## src/rtl/m_stage_mem_port_pkg.sv

```systemverilog
`default_nettype none
// ============================================================================
// m_stage_mem_port_pkg : DMOp size/sign codes, M-stage FSM states, alignment helper
// Rev 1.0
// ============================================================================
package m_stage_mem_port_pkg;

  localparam logic [2:0] DM_W  = 3'd0;
  localparam logic [2:0] DM_H  = 3'd1;
  localparam logic [2:0] DM_HU = 3'd2;
  localparam logic [2:0] DM_B  = 3'd3;
  localparam logic [2:0] DM_BU = 3'd4;

  typedef enum logic [2:0] {
    ST_IDLE  = 3'd0,
    ST_ISSUE = 3'd1,
    ST_WAIT  = 3'd2,
    ST_DONE  = 3'd3,
    ST_DRAIN = 3'd4,
    ST_ERR   = 3'd5
  } state_t;

  function automatic logic mem_misaligned(input logic [2:0] op, input logic [1:0] lo);
    logic res;
    res = 1'b0;
    case (op)
      DM_W:        res = (lo != 2'b00);
      DM_H, DM_HU: res = lo[0];
      default:     res = 1'b0;
    endcase
    return res;
  endfunction

endpackage
`default_nettype wire

```

## src/rtl/m_stage_mem_port_if.sv

```systemverilog
`default_nettype none
// ============================================================================
// m_stage_mem_port_if : req/gnt/rvalid data-memory bus between M stage and memory
// Rev 1.0
// ============================================================================
interface m_stage_mem_port_if #(
  parameter int ADDR_W = 32
);
  logic              mem_req;
  logic              mem_we;
  logic [ADDR_W-1:0] mem_addr;
  logic [3:0]        mem_be;
  logic [31:0]       mem_wdata;
  logic              mem_gnt;
  logic              mem_rvalid;
  logic [31:0]       mem_rdata;

  modport master (
    output mem_req, mem_we, mem_addr, mem_be, mem_wdata,
    input  mem_gnt, mem_rvalid, mem_rdata
  );

  modport slave (
    input  mem_req, mem_we, mem_addr, mem_be, mem_wdata,
    output mem_gnt, mem_rvalid, mem_rdata
  );
endinterface
`default_nettype wire

```

## src/rtl/m_mem_lane.sv

```systemverilog
`default_nettype none
// ============================================================================
// m_mem_lane : little-endian byte-enable/store-data lane shift and load extension
// Rev 1.0
// ============================================================================
module m_mem_lane
  import m_stage_mem_port_pkg::*;
(
  input  logic [2:0]  dmop_i,
  input  logic [1:0]  addr_lo_i,
  input  logic [31:0] store_data_i,
  input  logic [31:0] rdata_i,
  output logic [3:0]  be_o,
  output logic [31:0] wdata_o,
  output logic [31:0] load_data_o
);

  logic [31:0] w_shifted;
  logic [7:0]  w_byte;
  logic [15:0] w_half;

  assign w_shifted = rdata_i >> {addr_lo_i, 3'b000};
  assign w_byte    = w_shifted[7:0];
  assign w_half    = addr_lo_i[1] ? rdata_i[31:16] : rdata_i[15:0];

  always_comb begin
    be_o        = 4'b1111;
    wdata_o     = store_data_i;
    load_data_o = rdata_i;
    case (dmop_i)
      DM_B, DM_BU: begin
        be_o    = 4'b0001 << addr_lo_i;
        wdata_o = {4{store_data_i[7:0]}};
      end
      DM_H, DM_HU: begin
        be_o    = addr_lo_i[1] ? 4'b1100 : 4'b0011;
        wdata_o = {2{store_data_i[15:0]}};
      end
      default: ;
    endcase
    case (dmop_i)
      DM_B:    load_data_o = {{24{w_byte[7]}}, w_byte};
      DM_BU:   load_data_o = {24'd0, w_byte};
      DM_H:    load_data_o = {{16{w_half[15]}}, w_half};
      DM_HU:   load_data_o = {16'd0, w_half};
      default: load_data_o = rdata_i;
    endcase
  end

endmodule
`default_nettype wire

```

## src/rtl/m_stage_mem_port.sv

```systemverilog
`default_nettype none
// ============================================================================
// m_stage_mem_port : M pipeline stage driving a variable-latency req/gnt/rvalid data memory
// Rev 1.0
// ============================================================================
module m_stage_mem_port
  import m_stage_mem_port_pkg::*;
#(
  parameter int ADDR_W  = 32,
  parameter int TIMEOUT = 16,
  parameter int CNT_W   = $clog2(TIMEOUT + 1)
) (
  input  logic              Clk,
  input  logic              Rst,
  input  logic              Flush,
  input  logic              En,
  input  logic [31:0]       IR_in,
  input  logic [31:0]       PC_in,
  input  logic [ADDR_W-1:0] Y_in,
  input  logic [31:0]       V2_in,
  input  logic              MemRd_in,
  input  logic              MemWr_in,
  input  logic [2:0]        DMOp_in,
  input  logic [4:0]        W_RFA3_in,
  input  logic [31:0]       W_RFWD_in,
  input  logic              W_RFWr_in,
  input  logic              W_Fwd_Ready_in,
  m_stage_mem_port_if.master mem,
  output logic [31:0]       IR_out,
  output logic [31:0]       PC_out,
  output logic [ADDR_W-1:0] Y_out,
  output logic [31:0]       RD_out,
  output logic              M_Stall,
  output logic              M_AdEL,
  output logic              M_AdES,
  output logic              M_BusErr
);

  state_t            state_q;
  logic [31:0]       ir_q, pc_q, v2_q, rd_q, wdata_q;
  logic [ADDR_W-1:0] y_q;
  logic              memrd_q, memwr_q, first_q;
  logic [2:0]        dmop_q;
  logic [CNT_W-1:0]  cnt_q, cnt_d;
  logic              adel_q, ades_q, buserr_q;

  logic        w_load, w_misal, w_memop, w_tmo;
  logic [31:0] w_fwd_rt, w_store_data, w_load_data;

  assign M_Stall = (state_q == ST_ISSUE) || (state_q == ST_WAIT) || (state_q == ST_DRAIN);
  assign w_load  = En && !Flush && !M_Stall;
  assign w_misal = mem_misaligned(DMOp_in, Y_in[1:0]);
  assign w_memop = MemRd_in || MemWr_in;
  assign cnt_d   = cnt_q + 1'b1;
  assign w_tmo   = (cnt_q >= CNT_W'(TIMEOUT - 1));

  // W-stage forward is only valid in the first resident cycle; afterwards the snapshot is replayed.
  assign w_fwd_rt = (ir_q[20:16] == 5'd0) ? 32'd0 :
                    ((ir_q[20:16] == W_RFA3_in) && W_RFWr_in && W_Fwd_Ready_in) ? W_RFWD_in : v2_q;
  assign w_store_data = first_q ? w_fwd_rt : wdata_q;

  m_mem_lane u_lane (
    .dmop_i       (dmop_q),
    .addr_lo_i    (y_q[1:0]),
    .store_data_i (w_store_data),
    .rdata_i      (mem.mem_rdata),
    .be_o         (mem.mem_be),
    .wdata_o      (mem.mem_wdata),
    .load_data_o  (w_load_data)
  );

  assign mem.mem_req  = (state_q == ST_ISSUE);
  assign mem.mem_we   = memwr_q;
  assign mem.mem_addr = {y_q[ADDR_W-1:2], 2'b00};

  assign IR_out   = ir_q;
  assign PC_out   = pc_q;
  assign Y_out    = y_q;
  assign RD_out   = rd_q;
  assign M_AdEL   = adel_q;
  assign M_AdES   = ades_q;
  assign M_BusErr = buserr_q;

  always_ff @(posedge Clk) begin
    if (!Rst) begin
      state_q  <= ST_IDLE;
      ir_q     <= '0;  pc_q    <= '0;  y_q    <= '0;  v2_q  <= '0;
      memrd_q  <= 1'b0; memwr_q <= 1'b0; dmop_q <= '0;
      rd_q     <= '0;  wdata_q <= '0;  cnt_q  <= '0;  first_q <= 1'b0;
      adel_q   <= 1'b0; ades_q <= 1'b0; buserr_q <= 1'b0;
    end else begin
      first_q <= 1'b0;
      if (first_q) wdata_q <= w_fwd_rt;
      if (Flush) begin
        ir_q    <= '0;  pc_q    <= '0;  y_q    <= '0;  v2_q <= '0;
        memrd_q <= 1'b0; memwr_q <= 1'b0; dmop_q <= '0;
        rd_q    <= '0;  adel_q  <= 1'b0; ades_q <= 1'b0; buserr_q <= 1'b0;
        cnt_q   <= cnt_d;
        // Once granted, the response must still be absorbed before the bus is free again.
        case (state_q)
          ST_ISSUE: state_q <= (mem.mem_gnt && !mem.mem_rvalid) ? ST_DRAIN : ST_IDLE;
          ST_WAIT:  state_q <= mem.mem_rvalid ? ST_IDLE : ST_DRAIN;
          ST_DRAIN: state_q <= (mem.mem_rvalid || w_tmo) ? ST_IDLE : ST_DRAIN;
          default:  state_q <= ST_IDLE;
        endcase
      end else if (w_load) begin
        ir_q    <= IR_in;   pc_q    <= PC_in;    y_q    <= Y_in;  v2_q <= V2_in;
        memrd_q <= MemRd_in; memwr_q <= MemWr_in; dmop_q <= DMOp_in;
        rd_q    <= '0;  cnt_q <= '0;  first_q <= 1'b1;
        adel_q  <= MemRd_in && w_misal;
        ades_q  <= MemWr_in && w_misal;
        buserr_q <= 1'b0;
        state_q <= (w_memop && !w_misal) ? ST_ISSUE : ST_IDLE;
      end else begin
        case (state_q)
          ST_ISSUE: begin
            cnt_q <= cnt_d;
            if (mem.mem_gnt && mem.mem_rvalid) begin
              state_q <= ST_DONE;
              if (memrd_q) rd_q <= w_load_data;
            end else if (w_tmo) begin
              state_q  <= ST_ERR;
              buserr_q <= 1'b1;
            end else if (mem.mem_gnt) begin
              state_q <= ST_WAIT;
            end
          end
          ST_WAIT: begin
            cnt_q <= cnt_d;
            if (mem.mem_rvalid) begin
              state_q <= ST_DONE;
              if (memrd_q) rd_q <= w_load_data;
            end else if (w_tmo) begin
              state_q  <= ST_ERR;
              buserr_q <= 1'b1;
            end
          end
          ST_DRAIN: begin
            cnt_q <= cnt_d;
            if (mem.mem_rvalid || w_tmo) state_q <= ST_IDLE;
          end
          default: ;
        endcase
      end
    end
  end

endmodule
`default_nettype wire
```

## src/flat_wrapper.sv

```systemverilog
// flat-port wrapper written by rule: the top's interface ports become plain ports
module m_stage_mem_port_flat import m_stage_mem_port_pkg::*;
#(
  parameter int ADDR_W  = 32,
  parameter int TIMEOUT = 16,
  parameter int CNT_W   = $clog2(TIMEOUT + 1)
)
  (Clk, Rst, Flush, En, IR_in, PC_in, Y_in, V2_in, MemRd_in, MemWr_in, DMOp_in, W_RFA3_in, W_RFWD_in, W_RFWr_in, W_Fwd_Ready_in, IR_out, PC_out, Y_out, RD_out, M_Stall, M_AdEL, M_AdES, M_BusErr, mem_mem_req, mem_mem_we, mem_mem_addr, mem_mem_be, mem_mem_wdata, mem_mem_gnt, mem_mem_rvalid, mem_mem_rdata);
  m_stage_mem_port_if #(.ADDR_W(ADDR_W)) mem_i ();
  input  logic Clk;
  input  logic Rst;
  input  logic Flush;
  input  logic En;
  input  logic [31:0] IR_in;
  input  logic [31:0] PC_in;
  input  logic [ADDR_W-1:0] Y_in;
  input  logic [31:0] V2_in;
  input  logic MemRd_in;
  input  logic MemWr_in;
  input  logic [2:0] DMOp_in;
  input  logic [4:0] W_RFA3_in;
  input  logic [31:0] W_RFWD_in;
  input  logic W_RFWr_in;
  input  logic W_Fwd_Ready_in;
  output logic [31:0] IR_out;
  output logic [31:0] PC_out;
  output logic [ADDR_W-1:0] Y_out;
  output logic [31:0] RD_out;
  output logic M_Stall;
  output logic M_AdEL;
  output logic M_AdES;
  output logic M_BusErr;
  output wire logic [$bits(mem_i.mem_req)-1:0] mem_mem_req;
  output wire logic [$bits(mem_i.mem_we)-1:0] mem_mem_we;
  output wire logic [$bits(mem_i.mem_addr)-1:0] mem_mem_addr;
  output wire logic [$bits(mem_i.mem_be)-1:0] mem_mem_be;
  output wire logic [$bits(mem_i.mem_wdata)-1:0] mem_mem_wdata;
  input wire logic [$bits(mem_i.mem_gnt)-1:0] mem_mem_gnt;
  input wire logic [$bits(mem_i.mem_rvalid)-1:0] mem_mem_rvalid;
  input wire logic [$bits(mem_i.mem_rdata)-1:0] mem_mem_rdata;
  assign mem_mem_req = mem_i.mem_req;
  assign mem_mem_we = mem_i.mem_we;
  assign mem_mem_addr = mem_i.mem_addr;
  assign mem_mem_be = mem_i.mem_be;
  assign mem_mem_wdata = mem_i.mem_wdata;
  assign mem_i.mem_gnt = mem_mem_gnt;
  assign mem_i.mem_rvalid = mem_mem_rvalid;
  assign mem_i.mem_rdata = mem_mem_rdata;
  m_stage_mem_port #(.ADDR_W(ADDR_W), .TIMEOUT(TIMEOUT), .CNT_W(CNT_W)) u_core (.Clk(Clk), .Rst(Rst), .Flush(Flush), .En(En), .IR_in(IR_in), .PC_in(PC_in), .Y_in(Y_in), .V2_in(V2_in), .MemRd_in(MemRd_in), .MemWr_in(MemWr_in), .DMOp_in(DMOp_in), .W_RFA3_in(W_RFA3_in), .W_RFWD_in(W_RFWD_in), .W_RFWr_in(W_RFWr_in), .W_Fwd_Ready_in(W_Fwd_Ready_in), .mem(mem_i), .IR_out(IR_out), .PC_out(PC_out), .Y_out(Y_out), .RD_out(RD_out), .M_Stall(M_Stall), .M_AdEL(M_AdEL), .M_AdES(M_AdES), .M_BusErr(M_BusErr));
endmodule
```

## config.mk

```make
export PLATFORM = ihp-sg13g2
export DESIGN_NAME = m_stage_mem_port_flat
export DESIGN_NICKNAME = d
export VERILOG_FILES = /design/src/rtl/m_stage_mem_port_pkg.sv /design/src/rtl/m_stage_mem_port_if.sv /design/src/rtl/m_mem_lane.sv /design/src/rtl/m_stage_mem_port.sv /design/src/flat_wrapper.sv
export SDC_FILE = /design/constraint.sdc
export NUM_CORES = 1
export LEC_CHECK = 0
export ABC_AREA = 1
export BUFFER_PORTS_ARGS = -buffer_cell sg13g2_buf_4
export CAP_MARGIN = 20
export CORE_ASPECT_RATIO = 1.75
export CORE_MARGIN = 17
export CORE_UTILIZATION = 46
export CTS_CLUSTER_SIZE = 7
export DETAILED_ROUTE_END_ITERATION = 16
export PLACE_DENSITY = 0.78
export REMOVE_ABC_BUFFERS = 1
export SKIP_LAST_GASP = 1
export SYNTH_ARGS = -nofsm -noshare
export SYNTH_HDL_FRONTEND = slang
export SYNTH_SLANG_ARGS = --single-unit
```

## constraint.sdc

```tcl
create_clock -name Clk -period 1.23 [get_ports Clk]
set_input_delay 0.123 -clock Clk [delete_from_list [all_inputs] [get_ports Clk]]
set_output_delay 0.123 -clock Clk [all_outputs]
set_load 0.01 [all_outputs]
```

Yosys cells after proc, flatten, opt, wreduce, memory -nomap -nowiden. Index checks and enable logic that the tools add are counted.

Flip-flop bits (word level): 209. Input bits: 210. Output and inout port bits: 202.

$add $sub $neg: 1. Magnitude comparators: 1. Eq/ne operators: 17. Shift-type cells: 2. Mux-type cells: 35. Bitwise operators: 1. Reduce and logical (&&, ||, !) cells: 32.

Operator list (count): 32-bit two-way mux (6); 32-bit case mux with 2 select lines (2); 32-bit case mux with 4 select lines (1); 3-bit two-way mux (11); 32-bit by 5-bit right shift with 8-bit output (1); 3-bit case mux with 3 select lines (2); 16-bit two-way mux (1); 5-bit two-way mux (3); 3-bit by 2-bit equality test with 1-bit output, second input constant (4); 3-bit by 1-bit equality test with 1-bit output, second input constant (3); 1-bit logical AND (9); 4-bit case mux with 2 select lines (1); 2-bit OR reduction (4); 3-bit equality test, second input constant (2); 2-bit != test, second input constant (3); 6-bit by 2-bit != test with 1-bit output, second input constant (1); 3-bit AND reduction (2); 3-bit OR reduction (2); 5-bit by 1-bit adder with 5-bit output, second input constant (1); 5-bit equality test (1); 5-bit by 4-bit >= comparator with 1-bit output, second input constant (1); 5-bit logical NOT (1); 1-bit two-way mux (5); 5-bit by 3-bit != test with 1-bit output, second input constant (1); other kinds (13) (21).

Depth between registers and ports, before layout. Gate-level depths: netlist of run 1.

Depth after elaboration: 8. Mapped depth: 13. Depth with buffers taken out: 11.

By module. Synthesis of run 1 repeated with hierarchy kept, for this count alone.

Cell total of the unflattened synthesis: 1309. Area total of the unflattened synthesis: 19159.4 um^2.

Modules (own cells, without submodules): m_stage_mem_port (times used 1, cells each 1109, area an instance 17376.4 um^2, seq. area each 10238.7 um^2); m_mem_lane (times used 1, cells each 200, area an instance 1783.1 um^2, seq. area each 0.0 um^2).

Worst setup path after synthesis of run 1. No wires, ideal clock.

Kind: register -> register. Start point: register u_core.state_q[0]. End point: register u_core.y_q[1] (netlist: u_core.Y_out[1]). Setup time: 0.123 ns. Arrival: 1.160 ns. Slack: -0.053 ns. Cell stages (with the launch flop): 14. Path buffers: 5. Clock period less this slack: 1.283 ns. Cells stage by stage: dfrbpq_1 -> inv_1 -> nor3_2 -> nor2_2 -> nand3_1 -> buf_4 -> nor2b_2 -> buf_4 -> and2_1 -> buf_2 -> buf_8 -> buf_2 -> nand2_1 -> o21ai_1.

Cells in the longest elaborated chain, start to end: 5. Elaborated cells between the ends (all ways): 7.

Ends and longest elaborated chain: start, declared (line m_stage_mem_port.sv:39) `state_t state_q;`; start signal, assigned (line m_stage_mem_port.sv:101) `ST_ISSUE: state_q <= (mem.mem_gnt && !mem.mem_rvalid) ? ST_DRAIN : ST_IDLE;`; start signal, assigned (line m_stage_mem_port.sv:102) `ST_WAIT: state_q <= mem.mem_rvalid ? ST_IDLE : ST_DRAIN;`; start signal, assigned (line m_stage_mem_port.sv:103) `ST_DRAIN: state_q <= (mem.mem_rvalid || w_tmo) ? ST_IDLE : ST_DRAIN;`; 3-bit by 1-bit equality test with 1-bit output; via mem_mem_req (line flat_wrapper.sv:33) `output wire logic [$bits(mem_i.mem_req)-1:0] mem_mem_req;`; 1-bit logical OR (2 in series) (line m_stage_mem_port.sv:50) `assign M_Stall = (state_q == ST_ISSUE) || (state_q == ST_WAIT) || (state_q == ST_DRAIN);`; 1-bit logical NOT (line m_stage_mem_port.sv:51) `assign w_load = En && !Flush && !M_Stall;`; 1-bit logical AND (line m_stage_mem_port.sv:51); end signal, assigned (line m_stage_mem_port.sv:107) `ir_q <= IR_in; pc_q <= PC_in; y_q <= Y_in; v2_q <= V2_in;`; end, declared (line m_stage_mem_port.sv:41) `logic [ADDR_W-1:0] y_q;`.

The timed path passes the listed nets, and every way through them passes these cells. A chain may end at the register's enable or synchronous reset.

Worst setup path in the final report of run 1.
Start point: register u_core.ir_q[16] (netlist: u_core.IR_out[16]). End point: register u_core.wdata_q[10].

Cells in the longest elaborated chain, start to end: 6. Elaborated cells between the ends (all ways): 7.

Ends and longest elaborated chain: start, declared (line m_stage_mem_port.sv:40) `logic [31:0] ir_q, pc_q, v2_q, rd_q, wdata_q;`; start signal, assigned (line m_stage_mem_port.sv:107); 5-bit equality test (line m_stage_mem_port.sv:59) `((ir_q[20:16] == W_RFA3_in) && W_RFWr_in && W_Fwd_Ready_in) ? W_RFWD_in : v2_q;`; 1-bit logical AND (2 in series) (line m_stage_mem_port.sv:59); 32-bit two-way mux (line m_stage_mem_port.sv:59); 32-bit two-way mux * (line m_stage_mem_port.sv:58) `assign w_fwd_rt = (ir_q[20:16] == 5'd0) ? 32'd0 :`; 32-bit two-way mux *; end signal, assigned (line m_stage_mem_port.sv:93) `if (first_q) wdata_q <= w_fwd_rt;`; end, declared (line m_stage_mem_port.sv:40).

Every way passes the cells marked *; elsewhere a longest branch is shown, timed or not.

==> results.sh, run 1 <==
export IMPL_status="finished with violations"
export IMPL_violations="negative setup slack"
export IMPL_netlist_instances=1276
export IMPL_yosys_area_top_type="dfrbpq_1"
export IMPL_drv_cap=0
export IMPL_nFillCells=988
export IMPL_dpl_hpwl_um=44400
export IMPL_cp_required_ps=1390
export IMPL_cts_tree="built"
export IMPL_drive_above_1_share=0.3820
export IMPL_period_minus_slack_ps=1862
export IMPL_crit_path_top_delay_cell="dfrbpq_2"
export IMPL_synthesis_area_um2=18720
export IMPL_htreeDepth=3
export IMPL_p_leak_uw=0.8011
export IMPL_cts_root_buffer="buf_8"
export IMPL_fmax_mhz=536.9
export IMPL_netlist_area_leader_share=0.5468
export IMPL_grt_max_degree=9
export IMPL_via_per_inst=6.005
export IMPL_ys_ff_latch=209
export IMPL_port_buffers=409
export IMPL_tightestPinTransition_ps=222.0
export IMPL_wl_per_cell_um=34.45
export IMPL_fin_nets=2463
export IMPL_finalHoldViolCount=0
export IMPL_drcViolationCount=0
export IMPL_initial_core_util=0.4651
export IMPL_power_density_nw_per_um2=544.0
export IMPL_post_synth_top_count_cell="nand2_1"
export IMPL_start_kind="flip-flop"
export IMPL_dr_pass1_iters=5
export IMPL_syn_avg_cell_area_um2=14.67
export IMPL_path_max_fanout=7
export IMPL_grt_usage=0.1507
export IMPL_antenna_cells=0
export IMPL_multi_input_area_um2=7336
export IMPL_die_area_um2=56120
export IMPL_grt_pass1_wl_um=94680
export IMPL_crit_arrival_ps=2020
export IMPL_drt_iter0_markers=1445
export IMPL_critPathTopFamily="buffers and inverters"
export IMPL_taps=0
export IMPL_end_kind="flip-flop"
export IMPL_max_stage_delay_ps=200
export IMPL_regArea_um2=10260
export IMPL_std_cell_rows=70
export IMPL_rsz0062_at_grt="yes"
export IMPL_drv_fanout=0
export IMPL_cts_sinks=209
export IMPL_grt_pass1_vias=12330
export IMPL_die_y_um=300.9
export IMPL_layout_setup_ws_ps=-632.4
export IMPL_routed_via_count=13540
export IMPL_numCtsBuffers=39
export IMPL_whs_ps=16.56
export IMPL_critPathMostFrequentCell="buf_1"
export IMPL_hold_path_class="in2reg"
export IMPL_synth_cell_types=29
export IMPL_timing_slew_headroom=0.9115
export IMPL_yosys_most_used_dff="dfrbpq_1"
export IMPL_core_um2=40260
export IMPL_synth_area_leaders="dfrbpq_1 55%, nand2_1 11%, o21ai_1 8.8%, inv_1 5.4%, nand3_1 3.9%"
export IMPL_gp_congestion=0.6160
export IMPL_skew_ps=6.905
export IMPL_antenna_found_initial=0
export IMPL_area_growth_pct=89.24
export IMPL_fin_crit_sh=1.514
export IMPL_wirelength_um=77660
export IMPL_worstPathCellList="xnor2_1, nand2_1, nor2_2, buf_8, nand2_2, buf_8, buf_8, nand2_1, nand3_1, buf_1, buf_1, buf_1, buf_1, buf_1, buf_1, buf_1, buf_1, a21oi_1"
export IMPL_setup_tns_ps=-32780
export IMPL_antenna_left=0
export IMPL_ys_warn_count=1
export IMPL_die_x_um=186.5
export IMPL_clock_latency_ps=300
export IMPL_clkTransAtPathRegs_ps=30
export IMPL_grt_ovfl_total=0
export IMPL_finalSetupViolations=225
export IMPL_cp_num_buf_inv=11
export IMPL_seq_area_frac_synth=0.5468
export IMPL_critPathKind="reg2reg"
export IMPL_ios=412
export IMPL_finalMaxSlewViolations=0
export IMPL_vdd_drop_max_mv=12.93
export IMPL_synth_common_cells="284 x nand2_1, 209 x dfrbpq_1, 186 x inv_1"
export IMPL_clockBufferDepth=3
[worst register-to-register path: cells and delay by family, from the launching register on]
kind	cells	stage delay, ps
compound gates	1	70
xor+xnor	1	110
buf+inv	11	890
flops	1	200
simple gates	5	470
[stage by stage]
step                      total power (µW)  utilization  worst slack (ps)  area, µm²  instances
after global placement               11420       0.6760            -209.4      27220       1986
final                                19280       0.8801            -632.4      35440       2254
after global routing                 19650       0.8801            -736.3      35440       2254
after CTS                            18300       0.8038            -468.2      32360       2231
after detailed placement             11460       0.6760            -201.6      27220       1986
after floorplan                      10300            -             -1134      19230       1372
[state kept, by name (all words and copies together), names as in the netlist, 3 cells and up]
name            flops
u_core.Y_out       32
u_core.v2_q        32
u_core.dmop_q       3
u_core.PC_out      32
u_core.wdata_q     32
u_core.cnt_q        5
u_core.state_q      3
u_core.RD_out      32
u_core.IR_out      32
[kinds of logic (layout without fill, tap and decap cells)]
logic type,after synthesis,in the layout,share of synthesized area
other cells,2,211,0.0007752
flops,209,209,0.5468
simple gates,478,478,0.2010
compound gates,280,280,0.1382
xor+xnor,5,5,0.003876
buf+inv,302,1071,0.1093
[layer usage]
metal | wire length (µm) | vias to the layer above | share of wire | global-route usage
Metal5 | 88 | - | 0.0011 | 0
Metal4 | 9020 | 20 | 0.12 | 0.01495
Metal3 | 29690 | 1103 | 0.38 | 0.2143
Metal2 | 38860 | 6465 | 0.50 | 0.3920
Metal1 | - | 5947 | - | -
[layout make-up]
class                           instances  area share
Timing Repair Buffer                  840      0.3819
Inverter                              189     0.03134
Clock inverter                          1   0.0001536
Clock buffer                           41     0.04695
Sequential cell                       209      0.2894
Tie cell                              211     0.04322
Multi-Input combinational cell        763      0.2070
[path summary, 6_finish.rpt]
kind / startpoint / cells after the start / endpoint / slack, ps
worst max register to register: u_core.IR_out[16] / 18 / u_core.wdata_q[10] / -630
worst min-delay path: PC_in[2] / 3 / u_core.PC_out[2] / 20
worst max-delay path: u_core.IR_out[16] / 18 / u_core.wdata_q[10] / -630
worst min register to register: u_core.wdata_q[27] / 2 / u_core.wdata_q[27] / 310
[power by group]
group / internal [µW] / switching, µW
logic: 1690 / 1310
registers: 9540 / 132
clock network: 4310 / 2300
total: 15500 / 3740
[placed cells by master, fill, tap and decap left out, types with 7 or more instances in the layout]
master	n
a21oi_1	51
a21oi_2	27
a22oi_1	17
buf_1	144
buf_16	88
buf_2	33
buf_4	405
buf_8	74
dfrbpq_1	200
dfrbpq_2	9
dlygate4sd3_1	137
inv_1	176
inv_2	7
nand2_1	123
nand2_2	162
nand2b_1	9
nand3_1	80
nor2_1	42
nor2_2	27
nor3_2	13
o21ai_1	181
tiehi	209
[repair_timing]
item / in CTS / in global routing
gates resized for setup: 161 / 356
setup endpoints to repair: 202 / 237
hold endpoints to repair: 125 / 13
pin swaps: 45 / 63
setup buffers: 87 / 64
hold buffers: 124 / 13
Note: power is estimated with default switching activity, not from simulation.
==> run 2: changes to the inputs <==
--- a/config.mk
+++ b/config.mk
@@ -5,7 +5,6 @@
 export SDC_FILE = /design/constraint.sdc
 export NUM_CORES = 1
 export LEC_CHECK = 0
-export ABC_AREA = 1
 export BUFFER_PORTS_ARGS = -buffer_cell sg13g2_buf_4
 export CAP_MARGIN = 20
 export CORE_ASPECT_RATIO = 1.75
==> run 2 against run 1 <==
Compared with the run above: the run still ends with negative setup slack unresolved; critical path depth is 9 lower; routed wire length shrank 20%; core utilization is 9.0 points lower; non-clock buffer count is 107 lower; clock skew grew 2.1 ps; via count decreased by 19%; combinational power rose by 13%; global-route usage is 1.1 points lower.
==> results.sh, run 2 <==
export IMPL_status="finished with violations"
export IMPL_violations="negative setup slack"
export IMPL_grt_max_degree=9
export IMPL_reg2reg_setup_slack_ps=-340
export IMPL_gp_congestion=0.6296
export IMPL_post_synth_top_count_cell="dfrbpq_1"
export IMPL_period_minus_slack_ps=1848
export IMPL_cp_required_ps=1110
export IMPL_synth_compound_area_frac=0.1741
export IMPL_setup_tns_ps=-65810
export IMPL_initial_core_util=0.4690
export IMPL_seq_area_frac_synth=0.5407
export IMPL_port_buffers=409
export IMPL_end_kind="primary output"
export IMPL_synth_common_cells="209 x dfrbpq_1, 168 x a22oi_1, 161 x inv_1"
export IMPL_hold_path_class="in2reg"
export IMPL_skew_ps=9.027
export IMPL_whs_path_depth=3
export IMPL_std_cell_rows=70
export IMPL_instances_no_fill=1924
export IMPL_antenna_found_initial=0
export IMPL_area_growth_pct=68.50
export IMPL_grt_pass1_vias=10970
export IMPL_start_kind="flip-flop"
export IMPL_dpl_hpwl_um=43710
export IMPL_layout_setup_ws_ps=-618.4
export IMPL_dp_slack_ps=-666.9
export IMPL_synth_comb_area_leader="compound AO/OA/AOI/OAI gates"
export IMPL_core_um2=40390
export IMPL_ios=412
export IMPL_drive_above_1_share=0.3368
export IMPL_yosys_area_top_type="dfrbpq_1"
export IMPL_tightestPinTransition_ps=265.4
export IMPL_numCtsBuffers=39
export IMPL_timing_slew_headroom=0.8942
export IMPL_power_density_nw_per_um2=617.3
export IMPL_dr_pass1_iters=5
export IMPL_netlist_instances=1071
export IMPL_drt_iter0_markers=944
export IMPL_routed_via_count=11020
export IMPL_syn_avg_cell_area_um2=17.69
export IMPL_power_total_uw=19700
export IMPL_via_per_inst=5.728
export IMPL_netlist_area_leader_share=0.5407
export IMPL_nFillCells=1428
export IMPL_rsz0062_at_grt="yes"
export IMPL_path_max_fanout=4
export IMPL_worstRegToRegCells=12
export IMPL_placed_cells=1779
export IMPL_fin_crit_sh=1.503
export IMPL_taps=0
export IMPL_crit_arrival_ps=1730
export IMPL_ys_ff_latch=209
export IMPL_cts_root_buffer="buf_8"
export IMPL_synth_mux_area_frac=0.03354
export IMPL_synth_area_leaders="dfrbpq_1 54%, a22oi_1 9.6%, inv_1 4.6%, buf_16 3.4%, mux2_1 3.4%"
export IMPL_cts_tree="built"
export IMPL_clkTransAtPathRegs_ps=30
export IMPL_antenna_left=0
export IMPL_grt_pass1_wl_um=88370
export IMPL_synth_cell_types=35
export IMPL_fin_nets=2133
export IMPL_die_x_um=187.4
export IMPL_grt_ovfl_total=0
export IMPL_finalHoldViolCount=0
export IMPL_finalSetupViolations=242
export IMPL_htreeDepth=3
export IMPL_critPathKind="reg2out"
export IMPL_ys_warn_count=1
export IMPL_p_leak_uw=0.9229
export IMPL_mostFrequentLayoutCell="buf_4"
export IMPL_drcViolationCount=0
export IMPL_finalMaxSlewViolations=0
export IMPL_fmax_mhz=541.0
export IMPL_drv_cap=0
export IMPL_clockBufferDepth=3
export IMPL_vdd_drop_max_mv=12.44
export IMPL_yosys_most_used_dff="dfrbpq_1"
export IMPL_layout_common_cells="422 x buf_4, 209 x tiehi, 201 x dfrbpq_1"
export IMPL_die_area_um2=56680
export IMPL_die_y_um=302.4
export IMPL_synth_xor_area_frac=0.007665
export IMPL_clock_latency_ps=290
export IMPL_cts_sinks=209
export IMPL_wl_per_cell_um=32.46
export IMPL_drv_fanout=0
export IMPL_wirelength_um=62450
export IMPL_synthSimpleGateAreaFrac=0.09543
export IMPL_grt_usage=0.1394
export IMPL_synthesis_area_um2=18940
export IMPL_antenna_cells=0
## run 2: cell types whose count changed after synthesis, sizes merged, moves of 18 or more
| cell | delta |
|---|---|
| mux2 | +35 |
| buf | +18 |
| nand3 | -66 |
| a22oi | +151 |
| inv | -28 |
| o21ai | -132 |
| a221oi | +27 |
| nand2 | -234 |
| and2 | +22 |
## run 2: what timing repair did
action,in CTS,in global routing
hold buffers,56,7
pin swaps,154,55
setup buffers,29,23
resized for setup,132,81
hold endpoints to repair,61,7
endpoints found under the setup margin,242,246
## run 2: cell type report
cell class,instances,area [µm²],share of cell area
Multi-Input combinational cell,568,6051,0.1896
Inverter,161,890.9,0.02791
Sequential cell,209,10250,0.3212
Clock inverter,1,5.443,0.0001705
Tie cell,211,1531,0.04798
Clock buffer,41,1664,0.05213
Timing Repair Buffer,733,11520,0.3610
## run 2: cell families after synthesis
family,Yosys count
compound gates,310
xor+xnor,10
buf+inv,292
flops,209
mux,35
other cells,2
simple gates,213
## run 2: routing by layer
layer	wire [µm]	track usage	part of all wire	vias up
Metal1	-	-	-	5309
Metal2	32230	0.3652	0.52	5132
Metal3	25640	0.2003	0.41	570
Metal4	4434	0.01248	0.071	10
Metal5	146	0	0.0023	-
## run 2: final timing paths
check / endpoint / start
min: u_core.Y_out[11] / Y_in[11]
max: mem_mem_wdata[10] / u_core.IR_out[20]
min reg2reg: u_core.M_AdES / u_core.M_AdES
max reg2reg: u_core.IR_out[6] / u_core.state_q[2]
## run 2: metrics by stage
step                hold WS, ps    util  cell area (µm²)
floorplan                 225.8       -            18540
global placement          283.2  0.6658            26890
detailed placement        283.1  0.6661            26900
CTS                      0.2353  0.7710            31140
global route             0.5902  0.7903            31920
finish                    18.89  0.7903            31920
## run 2: worst max-delay path, stage by stage, from the launching register on
cell and delay [ps]:
dfrbpq_2 200, xnor2_1 100, nand4_1 190, or2_1 190, buf_2 110, a221oi_1 250
buf_2 160, nor2b_1 100, a21oi_1 50, buf_4 90
## run 2: where the power goes
part,switching (µW),internal (µW),total [µW]
clock network,2180,4310,6490
registers,169,9670,9840
logic,1410,1970,3380
==> run 3: changes to the inputs <==
--- a/config.mk
+++ b/config.mk
@@ -12,6 +12,7 @@
 export CORE_UTILIZATION = 46
 export CTS_CLUSTER_SIZE = 7
 export DETAILED_ROUTE_END_ITERATION = 16
+export MAX_ROUTING_LAYER = Metal4
 export PLACE_DENSITY = 0.78
 export REMOVE_ABC_BUFFERS = 1
 export SKIP_LAST_GASP = 1
==> run 3 against run 2 <==
Compared with the run above: the run still ends with negative setup slack unresolved; critical path depth unchanged; routed wire length increased by 0.53%; clock-buffer cell count unchanged.
==> results.sh, run 3 (synthesis results as in run 2) <==
export IMPL_status="finished with violations"
export IMPL_violations="negative setup slack"
export IMPL_clock_latency_ps=290
export IMPL_whs_path_depth=3
export IMPL_antenna_found_initial=0
export IMPL_die_area_um2=56680
export IMPL_dpl_hpwl_um=43710
export IMPL_port_buffers=409
export IMPL_antenna_cells=0
export IMPL_finalHoldViolCount=0
export IMPL_fin_crit_sh=1.496
export IMPL_period_minus_slack_ps=1840
export IMPL_path_max_fanout=4
export IMPL_r2r_start="u_core.state_q[2]"
export IMPL_clockBufferDepth=3
export IMPL_hold_path_class="in2reg"
export IMPL_hold_path_end="u_core.Y_out[11]"
export IMPL_finalSetupViolations=242
export IMPL_mostFrequentLayoutCell="buf_4"
export IMPL_numCtsBuffers=39
export IMPL_r2r_end="u_core.IR_out[6]"
export IMPL_gp_congestion=0.7949
export IMPL_timing_slew_headroom=0.8978
export IMPL_power_density_nw_per_um2=617.9
export IMPL_vdd_drop_max_mv=12.40
export IMPL_antenna_left=0
export IMPL_grt_pass1_wl_um=88720
export IMPL_tightestPinTransition_ps=256.2
export IMPL_dr_pass1_iters=4
export IMPL_reg2reg_setup_slack_ps=-300
export IMPL_end_kind="primary output"
export IMPL_drcViolationCount=0
export IMPL_cts_root_buffer="buf_8"
export IMPL_drv_fanout=0
export IMPL_core_um2=40390
export IMPL_grt_max_degree=9
export IMPL_die_y_um=302.4
export IMPL_skew_ps=13.40
export IMPL_clkTransAtPathRegs_ps=30
export IMPL_layout_setup_ws_ps=-610.2
export IMPL_std_cell_rows=70
export IMPL_via_per_inst=5.832
export IMPL_p_leak_uw=0.9214
export IMPL_die_x_um=187.4
export IMPL_ios=412
export IMPL_dp_slack_ps=-666.9
export IMPL_drt_iter0_markers=1015
export IMPL_htreeDepth=3
export IMPL_worstRegToRegCells=12
export IMPL_critPathKind="reg2out"
export IMPL_crit_arrival_ps=1720
export IMPL_area_growth_pct=68.38
export IMPL_taps=0
export IMPL_initial_core_util=0.4690
export IMPL_fin_nets=2133
export IMPL_grt_usage=0.1935
export IMPL_start_kind="flip-flop"
export IMPL_cp_required_ps=1110
export IMPL_wirelength_um=62780
export IMPL_cts_tree="built"
export IMPL_finalMaxSlewViolations=0
export IMPL_cts_sinks=209
export IMPL_routed_via_count=11220
export IMPL_fmax_mhz=543.4
export IMPL_wl_per_cell_um=32.63
export IMPL_hp_start="Y_in[11]"
export IMPL_power_total_uw=19710
export IMPL_drv_cap=0
export IMPL_grt_pass1_vias=11040
export IMPL_drive_above_1_share=0.3368
export IMPL_layout_common_cells="422 x buf_4, 209 x tiehi, 201 x dfrbpq_1"
export IMPL_grt_ovfl_total=0
export IMPL_rsz0062_at_grt="yes"
==> run 3: changes by cell type in the layout (fill, tap and decap cells not counted) <==
cell    previous run  this run
buf_16            79        78
buf_8             52        53
==> run 3: how the worst max path moves through the flow <==
stage | startpoint | cells past startpoint | to
2_1_floorplan | u_core.state_q[2] | 4 | u_core.first_q
3_3_place_gp | u_core.state_q[2] | 10 | u_core.Y_out[31]
3_5_place_dp | u_core.state_q[2] | 11 | u_core.PC_out[12]
4_1_cts | u_core.IR_out[20] | 9 | mem_mem_wdata[10]
5_1_grt | u_core.IR_out[20] | 9 | mem_mem_wdata[10]
6_report | u_core.IR_out[19] | 9 | mem_mem_wdata[10]
==> run 3: repair_timing <==
| item | 4_1_cts | 5_1_grt |
|---|---|---|
| setup buffers | 29 | 23 |
| endpoints found under the hold margin | 61 | 7 |
| setup endpoints to repair | 242 | 246 |
| pin swaps | 154 | 55 |
| gates resized for setup | 132 | 79 |
| hold buffers | 56 | 7 |
==> run 3: cell type report <==
type,instances,area (µm²)
clock buffers,41,1664
clock inverters,1,5.443
fillers,1440,8493
inverters,161,890.9
multi-input cells,568,6051
flip-flops and latches,209,10250
tie cells,211,1531
repair buffers,733,11500
==> run 3: worst max-delay path: stages (launching register included) <==
cell and delay [ps]:
dfrbpq_2 200, xnor2_1 110, nand4_1 190, or2_1 190, buf_2 110, a221oi_1 240, buf_2 150, nor2b_1 100
a21oi_1 50, buf_4 90
==> run 3: power by group <==
| group | switching [µW] | internal [µW] |
|---|---|---|
| logic | 1410 | 1960 |
| clock network | 2190 | 4310 |
| registers | 170 | 9670 |
| total | 3770 | 15900 |
==> run 3: through the flow <==
stage / hold slack, ps / TNS, ps / utilization / instances / cell area (µm²)
6_report: 18.62 / -62350 / 0.7897 / 1924 / 31900
5_1_grt: -1.853 / -85710 / 0.7897 / 1924 / 31900
4_1_cts: 0.2353 / -47660 / 0.7710 / 1902 / 31140
3_5_place_dp: 283.1 / -59140 / 0.6661 / 1779 / 26900
3_3_place_gp: 283.2 / -52460 / 0.6658 / 1777 / 26890
2_1_floorplan: 225.8 / -423570 / - / 1149 / 18540
==> run 3: layer usage <==
metal	wire length, µm	global-route usage	up-vias	share of wire
Metal2	31770	0.3659	5262	0.51
Metal5	0	-	-	0
Metal3	25910	0.1997	652	0.41
Metal4	5095	0.01294	0	0.081
Metal1	-	-	5306	-
